===== config.mk =====
export PLATFORM = ihp-sg13g2
export DESIGN_NAME = z80_bus_responder
export DESIGN_NICKNAME = d
export VERILOG_FILES = /design/src/rtl/z80_bus_pkg.sv /design/src/rtl/z80_bus_responder.sv
export SDC_FILE = /design/constraint.sdc
export NUM_CORES = 1
export LEC_CHECK = 0
export BUFFER_PORTS_ARGS = -buffer_cell sg13g2_buf_2
export CAP_MARGIN = 20
export CORE_UTILIZATION = 45
export DETAILED_ROUTE_END_ITERATION = 7
export GPL_TIMING_DRIVEN = 0
export HOLD_SLACK_MARGIN = 0.03
export PLACE_DENSITY = 0.74
export SLEW_MARGIN = 20
export SYNTH_ARGS = -nofsm -noshare
export SYNTH_HDL_FRONTEND = slang
export SYNTH_SLANG_ARGS = --single-unit
export TNS_END_PERCENT = 5

===== constraint.sdc =====
create_clock -name CLK -period 1.3 [get_ports CLK]
set_input_delay 0 -clock CLK [delete_from_list [all_inputs] [get_ports CLK]]
set_output_delay 0 -clock CLK [all_outputs]
set_load 0.01 [all_outputs]

===== src/rtl/z80_bus_pkg.sv =====
// Shared types and constants for the Z80 bus responder.
//   state_t  : responder FSM states
//   cyc_t    : latched CPU cycle type
//   CNT_W    : wait-counter width
//   DI_RESET : read-data value after reset
package z80_bus_pkg;

  localparam int unsigned CNT_W    = 4;
  localparam logic [7:0]  DI_RESET = 8'hFF;

  typedef enum logic [2:0] {
    IDLE,
    REQ,
    XWAIT,
    HOLD,
    DRAIN
  } state_t;

  typedef enum logic [2:0] {
    MEM_RD,
    MEM_WR,
    IO_RD,
    IO_WR,
    IACK
  } cyc_t;

  // Classify an accepted CPU cycle; acknowledge wins, then I/O, then memory.
  function automatic cyc_t classify(input logic iack, input logic io, input logic wr);
    if (iack) begin
      return IACK;
    end else if (io) begin
      return wr ? IO_WR : IO_RD;
    end else begin
      return wr ? MEM_WR : MEM_RD;
    end
  endfunction

  function automatic logic is_write(input cyc_t c);
    return (c == MEM_WR) || (c == IO_WR);
  endfunction

  function automatic logic is_io(input cyc_t c);
    return (c == IO_RD) || (c == IO_WR) || (c == IACK);
  endfunction

endpackage


===== src/rtl/z80_bus_responder.sv =====
// Target-side Z80 bus agent: converts each CPU memory/I/O cycle into one
// request/acknowledge transaction on the backend port, stretches the CPU
// with WAIT until data is ready, and answers interrupt acknowledge locally.
// Ports:
//   CLK, nRESET               clock, asynchronous active-low reset
//   M1 MREQ IORQ RD WR RFSH   active-high CPU strobes
//   A, DO                     CPU address / write data
//   DI                        registered read data to the CPU
//   WAIT                      combinational wait request to the CPU
//   IRQ_VECTOR, INTACK        acknowledge vector / one-cycle acknowledge pulse
//   BE_*                      backend request port (registered outputs)
module z80_bus_responder
  import z80_bus_pkg::*;
#(
  parameter int unsigned EXTRA_WAIT = 0,
  parameter int unsigned IACK_WAIT  = 2
) (
  input  logic        CLK,
  input  logic        nRESET,
  input  logic        M1,
  input  logic        MREQ,
  input  logic        IORQ,
  input  logic        RD,
  input  logic        WR,
  input  logic        RFSH,
  input  logic [15:0] A,
  input  logic [7:0]  DO,
  output logic [7:0]  DI,
  output logic        WAIT,
  input  logic [7:0]  IRQ_VECTOR,
  output logic        INTACK,
  output logic        BE_REQ,
  output logic        BE_WE,
  output logic        BE_IO,
  output logic [15:0] BE_ADDR,
  output logic [7:0]  BE_WDATA,
  input  logic [7:0]  BE_RDATA,
  input  logic        BE_ACK
);

  localparam logic [CNT_W-1:0] EXTRA_CNT = CNT_W'(EXTRA_WAIT);
  localparam logic [CNT_W-1:0] IACK_CNT  = CNT_W'(IACK_WAIT);

  logic             acc_mem, acc_io, acc_iack, acc;
  state_t           state_q, state_d;
  logic [CNT_W-1:0] cnt_q, cnt_d;
  cyc_t             cyc_q, cyc_d;
  logic [7:0]       di_d;
  logic             intack_d;
  logic             be_req_d;
  logic [15:0]      addr_d;
  logic [7:0]       wdata_d;

  // Access decode; refresh cycles never qualify.
  assign acc_mem  = MREQ & ~RFSH & (RD | WR);
  assign acc_io   = IORQ & ~M1 & (RD | WR);
  assign acc_iack = IORQ & M1;
  assign acc      = acc_mem | acc_io | acc_iack;

  // WAIT must rise in the very cycle the access appears, so it is combinational.
  assign WAIT = ((state_q == IDLE) & acc)
              | (state_q == REQ)
              | ((state_q == XWAIT) & (cnt_q != '0));

  // Next-state and next-output logic.
  always_comb begin
    state_d  = state_q;
    cnt_d    = cnt_q;
    cyc_d    = cyc_q;
    di_d     = DI;
    intack_d = 1'b0;
    addr_d   = BE_ADDR;
    wdata_d  = BE_WDATA;

    case (state_q)
      IDLE: begin
        if (acc) begin
          addr_d  = A;
          wdata_d = DO;
          cyc_d   = classify(acc_iack, acc_io, WR);
          if (acc_iack) begin
            di_d     = IRQ_VECTOR;
            intack_d = 1'b1;
            cnt_d    = IACK_CNT;
            state_d  = XWAIT;
          end else begin
            state_d  = REQ;
          end
        end
      end
      REQ: begin
        // An acknowledge in the same cycle as a CPU abort still completes normally.
        if (BE_ACK) begin
          if (!is_write(cyc_q)) begin
            di_d = BE_RDATA;
          end
          cnt_d   = EXTRA_CNT;
          state_d = XWAIT;
        end else if (!acc) begin
          state_d = DRAIN;
        end
      end
      XWAIT: begin
        if (cnt_q == '0) begin
          state_d = HOLD;
        end else begin
          cnt_d = cnt_q - CNT_W'(1);
        end
      end
      HOLD: begin
        if (!acc) begin
          state_d = IDLE;
        end
      end
      DRAIN: begin
        // Aborted cycle: finish the backend handshake but discard the data.
        if (BE_ACK) begin
          state_d = IDLE;
        end
      end
      default: state_d = IDLE;
    endcase

    be_req_d = (state_d == REQ) || (state_d == DRAIN);
  end

  // State, counter and registered outputs.
  always_ff @(posedge CLK or negedge nRESET) begin
    if (!nRESET) begin
      state_q  <= IDLE;
      cnt_q    <= '0;
      cyc_q    <= MEM_RD;
      DI       <= DI_RESET;
      INTACK   <= 1'b0;
      BE_REQ   <= 1'b0;
      BE_WE    <= 1'b0;
      BE_IO    <= 1'b0;
      BE_ADDR  <= '0;
      BE_WDATA <= '0;
    end else begin
      state_q  <= state_d;
      cnt_q    <= cnt_d;
      cyc_q    <= cyc_d;
      DI       <= di_d;
      INTACK   <= intack_d;
      BE_REQ   <= be_req_d;
      BE_WE    <= is_write(cyc_d);
      BE_IO    <= is_io(cyc_d);
      BE_ADDR  <= addr_d;
      BE_WDATA <= wdata_d;
    end
  end

endmodule


==> impl_metrics.tcl, run 1 <==
set metrics [dict create \
    status "complete, no violations" \
    synth.avg_cell_area_um2 20.7 \
    netlist_instances 186 \
    max_freq_mhz 823 \
    required_ns 1.30 \
    synth_comb_area_leader "multiplexers" \
    synth_nets 235 \
    coreArea_um2 8320 \
    start_util_pct 46.2 \
    crit_buf_inv 6 \
    drc 0 \
    place.gp.congestion 0.524 \
    ir_worst_vdd_mv 10.2 \
    antenna_left 0 \
    numPortBuffers 85 \
    synth_cell_types 24 \
    timing.hold.ws_ns 0.0644 \
    wl_metal4_um 130 \
    synth_mux_area_share_pct 15.6 \
    drt-initial-drc-count 67 \
    endpoint_kind "primary output" \
    p_leak_uw 0.219 \
    n_tap_cell 0 \
    worst_pin_slew_ns 0.225 \
    top_layer_used "Metal4" \
    track_usage_pct 7.56 \
    path_max_fanout 8 \
    fin_crit_ns 1.22 \
    grt_pass1_wl_mm 13.3 \
    wl_metal2_mm 5.01 \
    synth_xor_area_share_pct 0 \
    skew_ns 0.00484 \
    clk_path_buf_depth 2 \
    cpMostUsedCell "buf_8" \
    clk_pin_slew_ns 0.05 \
    root_buffer "buf_4" \
    crit_type "reg2out" \
    hold_violations 0 \
    wirelength_mm 8.94 \
    ys_warn_count 1 \
    layout-drive-gt1-share_pct 33.9 \
    fin_crit_sh_pct 93.5 \
    die_w_um 127 \
    wl_metal3_mm 3.80 \
    grt_pass1_vias 1992 \
    grt_max_degree 9 \
    yosysSeqAreaShare_pct 58.7 \
    diodes 0 \
    antenna_found_initial 0 \
    htree_num_levels 3 \
    maxSlewHeadroom_pct 91.0 \
    dp_hpwl_mm 6.14 \
    hold_class "in2reg" \
    dr.pass1.iters 4 \
    drt-wirelength-per-cell_um 25.9 \
    critPathSlowestCell "dfrbpq_1" \
    cp_top_family "buffers and inverters" \
    cp-start-kind "flip-flop" \
    tritoncts "built" \
    gr-total-overflow 0 \
    drv_cap 0 \
    ios 86 \
    synthSimpleGateAreaFrac_pct 12.8 \
    nNetsFinal 394 \
    yosysTopAreaCell "dfrbpq_1" \
    cpPeakStageDelay_ns 0.18 \
    p_per_area_nw_per_um2 978 \
    dieArea_um2 16200 \
    clk_latency_ns 0.23 \
    numCtsBuffers 9 \
    ys_ff_latch 46 \
    cp_cell_sequence "buf_4, buf_8, nor3_2, and3_1, buf_8, buf_8, buf_8, nor2_2, nand2_1, buf_2" \
    vias 1879 \
    cp.arrival_ns 1.22 \
    rows 24 \
    setup_viol 0 \
    cts_sinks 46 \
    synth_top_area_share_pct 58.7 \
    final_util_pct 68.3 \
    drv_fanout 0 \
    syn_area_um2 3840 \
    viasPerCell 5.45 \
    fp.dieH_um 127 \
    synth.area.top_cells "dfrbpq_1 (59%), mux2_1 (16%), a21oi_1 (3.3%)" \
    syn2layout_area_growth_pct 47.8 \
    synth-compound-area-share_pct 7.65 \
    finalMaxSlewViolations 0 \
]
-- state kept, by name, indices dropped and copies added, names as in the netlist --
register,flops
BE_ADDR,16
BE_WDATA,8
DI,8
cnt_q,4
cyc_q,3
state_q,3
BE_IO,1
BE_REQ,1
BE_WE,1
INTACK,1
-- logic make-up after synthesis --
group,Yosys count
and+or+nand+nor,56
DFF,46
muxes,33
AOI/OAI and AO/OA,31
buffers and inverters,20
-- final cells by class --
type,instances,area [um^2]
inverter,12,65.3
clock buffer,9,131
clock inverter,2,10.9
timing repair buffer,148,1670
sequential,46,2250
fill,368,2640
buffer,8,142
multi-input combinational,120,1410
-- report_power, final --
part / switching (uW) / internal (uW)
Sequential: 222 / 2780
Combinational: 860 / 1130
Clock: 300 / 259
-- metal layers --
metal | track usage [%] | vias up
Metal2 | 19.5 | 861
Metal3 | 11.4 | 24
Metal4 | 0.384 | 0
Metal5 | 0 | -
Metal1 | - | 994
-- worst paths after layout --
kind / startpoint / to / slack (ns) / depth (start not counted)
max in group asynchronous: nRESET / cyc_q[2] / 0.88 / 3
hold reg to reg: cnt_q[3] / cnt_q[3] / 0.30 / 1
hold / removal: M1 / BE_REQ / 0.06 / 4
setup / recovery: state_q[1] / WAIT / 0.08 / 10
min in group asynchronous: nRESET / BE_WE / 0.13 / 2
setup reg to reg: state_q[1] / DI[2] / 0.09 / 11
-- synthesized netlist by cell type --
cell type,count
and2_1,2
nand2_1,7
a21oi_1,14
or3_1,2
inv_1,12
nor2b_1,7
nand3b_1,2
or2_1,2
buf_8,4
o21ai_1,14
nor3_1,3
buf_2,3
dfrbpq_1,46
nor2_2,1
nor2_1,16
buf_4,1
and3_1,1
nand4_1,1
a221oi_1,2
nand2b_1,6
nand2b_2,1
nand3_1,5
a22oi_1,1
mux2_1,33
-- worst register-to-register path, delay by kind of cell (launching register included) --
family | cells | stage delay (ns)
AOI/OAI and AO/OA | 2 | 0.14
buffers and inverters | 6 | 0.53
DFF | 1 | 0.18
and+or+nand+nor | 3 | 0.22
-- cell usage in the layout, fill, tap and decap left out, types with 5 or more instances in the layout --
cell type      instances
nor2b_1                5
nand3_1                5
buf_4                 11
mux2_1                33
buf_1                 13
inv_1                 14
o21ai_1               14
nor2_1                15
dfrbpq_1              46
dlygate4sd3_1         42
nand2b_1               6
buf_2                 92
buf_8                  7
nand2_1                6
a21oi_1               14
-- what timing repair did --
action                                  in CTS  in global routing
gates cloned                                 0                  0
resized for setup                           10                 10
pin swaps                                    2                  2
hold buffers                                42                  0
hold endpoints to repair                    34                  0
setup buffers                                4                  4
endpoints found under the setup margin      23                 16
-- stage by stage --
| stage | cells | total power, uW | instance area [um^2] | setup slack, ns | TNS (ns) |
|---|---|---|---|---|---|
| after detailed placement | 284 | 4780 | 4710 | -0.197 | -3.32 |
| final | 345 | 5550 | 5680 | 0.0849 | 0 |
| after CTS | 341 | 5490 | 5600 | 0.00411 | 0 |
| after floorplan | 186 | 4040 | 3840 | 0.317 | 0 |
| after global routing | 345 | 5840 | 5680 | -0.00231 | -0.00439 |
| after global placement | 271 | 4700 | 4610 | 0.0930 | 0 |
Power figures use the tool's default switching activity.
==> inputs of run 2 (changes only) <==
--- a/config.mk
+++ b/config.mk
@@ -5,13 +5,13 @@
 export SDC_FILE = /design/constraint.sdc
 export NUM_CORES = 1
 export LEC_CHECK = 0
-export BUFFER_PORTS_ARGS = -buffer_cell sg13g2_buf_2
 export CAP_MARGIN = 20
 export CORE_UTILIZATION = 45
 export DETAILED_ROUTE_END_ITERATION = 7
+export DONT_BUFFER_PORTS = 1
 export GPL_TIMING_DRIVEN = 0
 export HOLD_SLACK_MARGIN = 0.03
-export PLACE_DENSITY = 0.74
+export PLACE_DENSITY = 0.62
 export SLEW_MARGIN = 20
 export SYNTH_ARGS = -nofsm -noshare
 export SYNTH_HDL_FRONTEND = slang
==> run 2 against run 1 <==
  * The run now ends with max-fanout violations unresolved
  * Highest routed layer unchanged
  * Combinational power is 31% lower
  * Final cell count is 27% lower
  * Critical path depth is 2 lower
  * Die area stayed put
  * Fmax is 0.64% lower
  * Design area is 14% lower
  * Non-clock buffer count is 92 lower
  * Sequential share of layout area is 6.3 points higher
  * Core utilization is 9.3 points lower
  * First-iteration DRC count is 150% higher
  * Critical path type is now reg2reg
  * Global-route usage is 0.41 points lower
==> impl_metrics.tcl, run 2 (synthesis gave the netlist of run 1 again) <==
set metrics [dict create \
    status "finished, violations left" \
    violations "max-fanout violations" \
    reg2reg_slack_ns 0.08 \
    maxSlewHeadroom_pct 92.1 \
    ios 86 \
    diodes 0 \
    cp_top_family "buffers and inverters" \
    p_int_uw 3830 \
    worstHoldStart "M1" \
    dp_hpwl_mm 5.80 \
    ir_worst_vdd_mv 8.05 \
    crit_buf_inv 5 \
    switching_share_pct 25.0 \
    track_usage_pct 7.15 \
    skew_ns 0.00125 \
    nNetsFinal 302 \
    drv_cap 0 \
    cp.arrival_ns 1.33 \
    timing.hold.ws_ns 0.0377 \
    coreArea_um2 8320 \
    start_util_pct 46.2 \
    grt_pass1_wl_mm 12.6 \
    max_freq_mhz 818 \
    numCtsBuffers 9 \
    top_layer_used "Metal4" \
    tritoncts "built" \
    crit_type "reg2reg" \
    path_max_fanout 8 \
    hold_class "in2reg" \
    n_tap_cell 0 \
    antenna_left 0 \
    place.gp.congestion 0.530 \
    switchingPower_uw 1280 \
    cpPeakStageDelay_ns 0.19 \
    reg_top3 "BE_ADDR x16, BE_WDATA x8, DI x8" \
    rows 24 \
    wl_metal4_um 183 \
    final_util_pct 58.9 \
    antenna_found_initial 0 \
    root_buffer "buf_4" \
    viasPerCell 6.30 \
    worst_pin_slew_ns 0.197 \
    dr.pass1.iters 4 \
    cp_cell_sequence "buf_4, buf_4, nor3_2, and3_1, buf_8, buf_8, buf_2, mux2_1" \
    holdPathEnd "BE_WE" \
    clk_pin_slew_ns 0.04 \
    holdPathStages 3 \
    r2r-end "BE_WDATA[5]" \
    vias 1594 \
    drt-wirelength-per-cell_um 32.8 \
    dieArea_um2 16200 \
    largest_register_ffs 16 \
    gr-total-overflow 0 \
    fin_crit_sh_pct 94.1 \
    regMostFlops "BE_ADDR" \
    p_per_area_nw_per_um2 1040 \
    clk_latency_ns 0.22 \
    p_comb_share_pct 27.0 \
    final_cell_mix "dfrbpq_1 (46), dlygate4sd3_1 (46), mux2_1 (33), nor2_1 (16)" \
    p_leak_uw 0.258 \
    cp-start-kind "flip-flop" \
    fin_crit_ns 1.22 \
    layout-drive-gt1-share_pct 11.9 \
    drt-initial-drc-count 165 \
    setup_viol 0 \
    die_w_um 127 \
    seqPwrFrac_pct 62.1 \
    critPathSlowestCell "mux2_1" \
    finalMaxSlewViolations 0 \
    required_ns 1.41 \
    grt_pass1_vias 1677 \
    power_frac_clock_pct 11.0 \
    ff2ff_path_depth 8 \
    wl_metal2_mm 4.69 \
    r2r_start "state_q[1]" \
    final_area_um2 4900 \
    final.fill_count 406 \
    syn2layout_area_growth_pct 27.6 \
    hold_violations 0 \
    wl_metal3_mm 3.43 \
    endpoint_kind "flip-flop" \
    cts_sinks 46 \
    dpl_cell_area_um2 3880 \
    grt_max_degree 47 \
    drc 0 \
    fp.dieH_um 127 \
    htree_num_levels 3 \
    drv_fanout 1 \
    numPortBuffers 0 \
    clk_path_buf_depth 2 \
    wirelength_mm 8.30 \
]
run 2: metrics by stage:
step	worst slack (ns)	setup TNS (ns)	std cells	total power (uW)
2_1_floorplan	0.317	0	186	4040
3_3_place_gp	0.109	0	186	4300
4_1_cts	-0.0110	-0.0110	250	5060
5_1_grt	-0.00468	-0.00468	253	5380
3_5_place_dp	-0.197	-2.61	192	4390
6_report	0.0770	0	253	5110
run 2: tightest hold or removal path: stages:
cell and delay [ns]:
nand3b_1 0.09, nand4_1 0.10, nor2b_1 0.04
run 2: power groups by stage:
stage	sequential (uW)	combinational [uW]	clock [uW]
floorplan	3060	984	0
global placement	3180	1120	0
detailed placement	3200	1190	0
CTS	3180	1310	572
global route	3240	1510	635
finish	3170	1380	560
run 2: worst max-delay path by stage:
stage / from / slack, ns / to / cells after the start
after detailed placement: state_q[1] / -0.20 / DI[2] / 10
after global placement: state_q[0] / 0.11 / DI[3] / 7
final: state_q[1] / 0.08 / BE_WDATA[5] / 8
after global routing: state_q[1] / -0.005 / DI[2] / 10
after floorplan: state_q[0] / 0.32 / DI[2] / 7
after CTS: state_q[1] / -0.01 / WAIT / 9
run 2: cell type report:
cell class,count,area (um^2),share of cell area (%)
Buffer,8,136,2.78
Sequential cell,46,2250,46.0
Timing Repair Buffer,56,905,18.5
Clock inverter,2,10.9,0.222
Inverter,12,65.3,1.33
Multi-Input combinational cell,120,1400,28.6
Clock buffer,9,131,2.66
run 2: layer usage:
layer	up-vias	track usage (%)
Metal4	0	0
Metal2	752	19.4
Metal3	33	10.3
Metal5	-	0
Metal1	809	-
run 2: repair_timing:
item,4_1_cts,5_1_grt
pin swaps,1,3
setup endpoints to repair,23,17
endpoints found under the hold margin,86,46
gates resized for setup,7,8
hold buffers,45,2
gates cloned,0,0
setup buffers,2,1
==> inputs of run 3 (changes only) <==
--- a/config.mk
+++ b/config.mk
@@ -5,13 +5,14 @@
 export SDC_FILE = /design/constraint.sdc
 export NUM_CORES = 1
 export LEC_CHECK = 0
+export ABC_AREA = 1
 export CAP_MARGIN = 20
 export CORE_UTILIZATION = 45
 export DETAILED_ROUTE_END_ITERATION = 7
 export DONT_BUFFER_PORTS = 1
 export GPL_TIMING_DRIVEN = 0
-export HOLD_SLACK_MARGIN = 0.03
-export PLACE_DENSITY = 0.62
+export HOLD_SLACK_MARGIN = 0.1
+export PLACE_DENSITY = 0.73
 export SLEW_MARGIN = 20
 export SYNTH_ARGS = -nofsm -noshare
 export SYNTH_HDL_FRONTEND = slang
==> run 3 against run 2 <==
  * The flow still finishes with violations (max-fanout violations)
  * Core utilization is 2.5 points higher
  * Highest routed layer unchanged
  * Register-to-register slack improved by 0.04 ns
  * Power fell by 0.19%
  * Combinational power barely moved
  * Hold slack gained 0.096 ns
  * Worst setup slack improved by 0.0085 ns
  * Sequential power hardly changed
  * Critical endpoint is now WAIT
  * Largest power group unchanged
==> impl_metrics.tcl, run 3 <==
set metrics [dict create \
    diodes 0 \
    path_max_fanout 8 \
    cts_sinks 46 \
    dieArea_um2 15800 \
    track_usage_pct 6.76 \
    yosysSeqAreaShare_pct 61.1 \
    timing.hold.ws_ns 0.134 \
    final_cell_mix "dlygate4sd3_1 (51), dfrbpq_1 (44), nand2_1 (31), inv_1 (25), mux2_1 (24)" \
    syn_area_um2 3690 \
    fp.dieH_um 126 \
    tritoncts "built" \
    drv_fanout 1 \
    setup_ws_ns 0.0855 \
    rows 23 \
    regMostFlops "BE_ADDR" \
    synth.most_common_cell "dfrbpq_1" \
    skew_ns 0.00376 \
    ys_ff_latch 46 \
    synth_cell_types 20 \
    grt_pass1_vias 1625 \
    vias 1531 \
    layout-drive-gt1-share_pct 10.8 \
    die_w_um 126 \
    finalMaxSlewViolations 0 \
    synth.avg_cell_area_um2 19.6 \
    numPortBuffers 0 \
    grt_pass1_wl_mm 11.5 \
    clk_latency_ns 0.22 \
    synth_nets 237 \
    syn2layout_area_growth_pct 30.8 \
    clk_path_buf_depth 2 \
    ir_worst_vdd_mv 6.94 \
    p_total_uw 5100 \
    final.fill_count 361 \
    required_ns 1.30 \
    endpoint_kind "primary output" \
    clk_pin_slew_ns 0.05 \
    pre_cts_ws_ns -0.134 \
    largest_register_ffs 16 \
    p_leak_uw 0.234 \
    n_tap_cell 0 \
    wirelength_mm 7.56 \
    cp.arrival_ns 1.21 \
    antenna_left 0 \
    htree_num_levels 3 \
    grt_max_degree 47 \
    drc 0 \
    dp_hpwl_mm 5.15 \
    ys_top_cells_by_count "dfrbpq_1 (46), nand2_1 (31), mux2_1 (24)" \
    drv_cap 0 \
    reg_top3 "BE_ADDR x16, BE_WDATA x8, DI x8" \
    drt-initial-drc-count 87 \
    ios 86 \
    crit_type "in2out" \
    synth_top_area_share_pct 61.1 \
    hold_class "in2reg" \
    netlist_instances 188 \
    start_util_pct 47.0 \
    hold_violations 0 \
    p_per_area_nw_per_um2 1060 \
    numCtsBuffers 9 \
    antenna_found_initial 0 \
    ys_warn_count 1 \
    synthFlopType "dfrbpq_1" \
    place.gp.congestion 0.493 \
    cp-start-kind "primary input" \
    max_freq_mhz 823 \
    reg2reg_slack_ns 0.12 \
    viasPerCell 5.89 \
    worst_pin_slew_ns 0.285 \
    nNetsFinal 309 \
    synth.area.top_cells "dfrbpq_1 (61%), mux2_1 (12%), nand2_1 (6.1%)" \
    fin_crit_ns 1.21 \
    gr-total-overflow 0 \
    setup_viol 0 \
    yosysTopAreaCell "dfrbpq_1" \
    layout_commonest_cell "dlygate4sd3_1" \
    violations "max-fanout violations" \
    status "finished, violations left" \
    dr.pass1.iters 4 \
    maxSlewHeadroom_pct 88.6 \
    drt-wirelength-per-cell_um 29.1 \
    coreArea_um2 7850 \
    root_buffer "buf_4" \
    fin_crit_sh_pct 93.4 \
]
-- run 3: stage by stage --
step | instance area [um^2] | setup TNS (ns) | instances | util [%]
after detailed placement | 3730 | -2.10 | 194 | 47.5
after floorplan | 3690 | 0 | 188 | -
final | 4820 | 0 | 260 | 61.5
after CTS | 4720 | 0 | 255 | 60.2
after global routing | 4820 | -0.000323 | 260 | 61.5
after global placement | 3690 | 0 | 188 | 47.0
-- run 3: worst max-delay path, stage by stage --
cell and delay (ns):
dlygate4sd3_1 0.37, nand2_1 0.08, nand2_1 0.11, nand2_1 0.06, buf_4 0.10, buf_4 0.12
buf_4 0.11, buf_4 0.12, nand3b_1 0.14
-- run 3: final timing paths --
check	start	end	cells past startpoint
max in group asynchronous	nRESET	BE_WDATA[7]	2
setup reg to reg	state_q[0]	DI[3]	10
hold reg to reg	cnt_q[3]	cnt_q[3]	1
min in group asynchronous	nRESET	DI[3]	2
hold / removal	MREQ	cyc_q[0]	6
setup / recovery	M1	WAIT	9
-- run 3: final cells by class --
cell class	instances	area, um^2	area share [%]
sequential	46	2260	46.8
multi-input combinational	112	1190	24.7
timing repair buffer	61	983	20.4
inverter	24	136	2.82
clock buffer	9	131	2.71
buffer	6	112	2.33
clock inverter	2	10.9	0.226
-- run 3: routing by layer --
metal | part of all wire [%] | wire [um] | vias to the layer above | GRT usage, %
Metal5 | 0 | 0 | - | 0
Metal4 | 3.9 | 297 | 0 | 0.332
Metal3 | 40 | 3020 | 43 | 9.55
Metal2 | 56 | 4250 | 696 | 18.3
Metal1 | - | - | 792 | -
-- run 3: what timing repair did --
action                                  in CTS  in global routing
hold buffers                                50                  2
endpoints found under the hold margin       87                 46
pin swaps                                    0                  1
setup buffers                                0                  3
endpoints found under the setup margin      22                 16
resized for setup                            8                  5
-- run 3: cells by family (layout without fill, tap and decap cells) --
family,after synthesis,in the layout,synth area share (%)
multiplexers,24,24,11.8
flip-flops,46,46,61.1
buffers and inverters,30,102,6.74
AND/OR/NAND/NOR,71,71,16.1
AO/OA/AOI/OAI,17,17,4.18
-- run 3: report_power, final --
part	total [uW]	internal [uW]	switching, uW
clock network	558	259	299
registers	3170	2830	333
logic	1370	744	629
total	5100	3840	1260
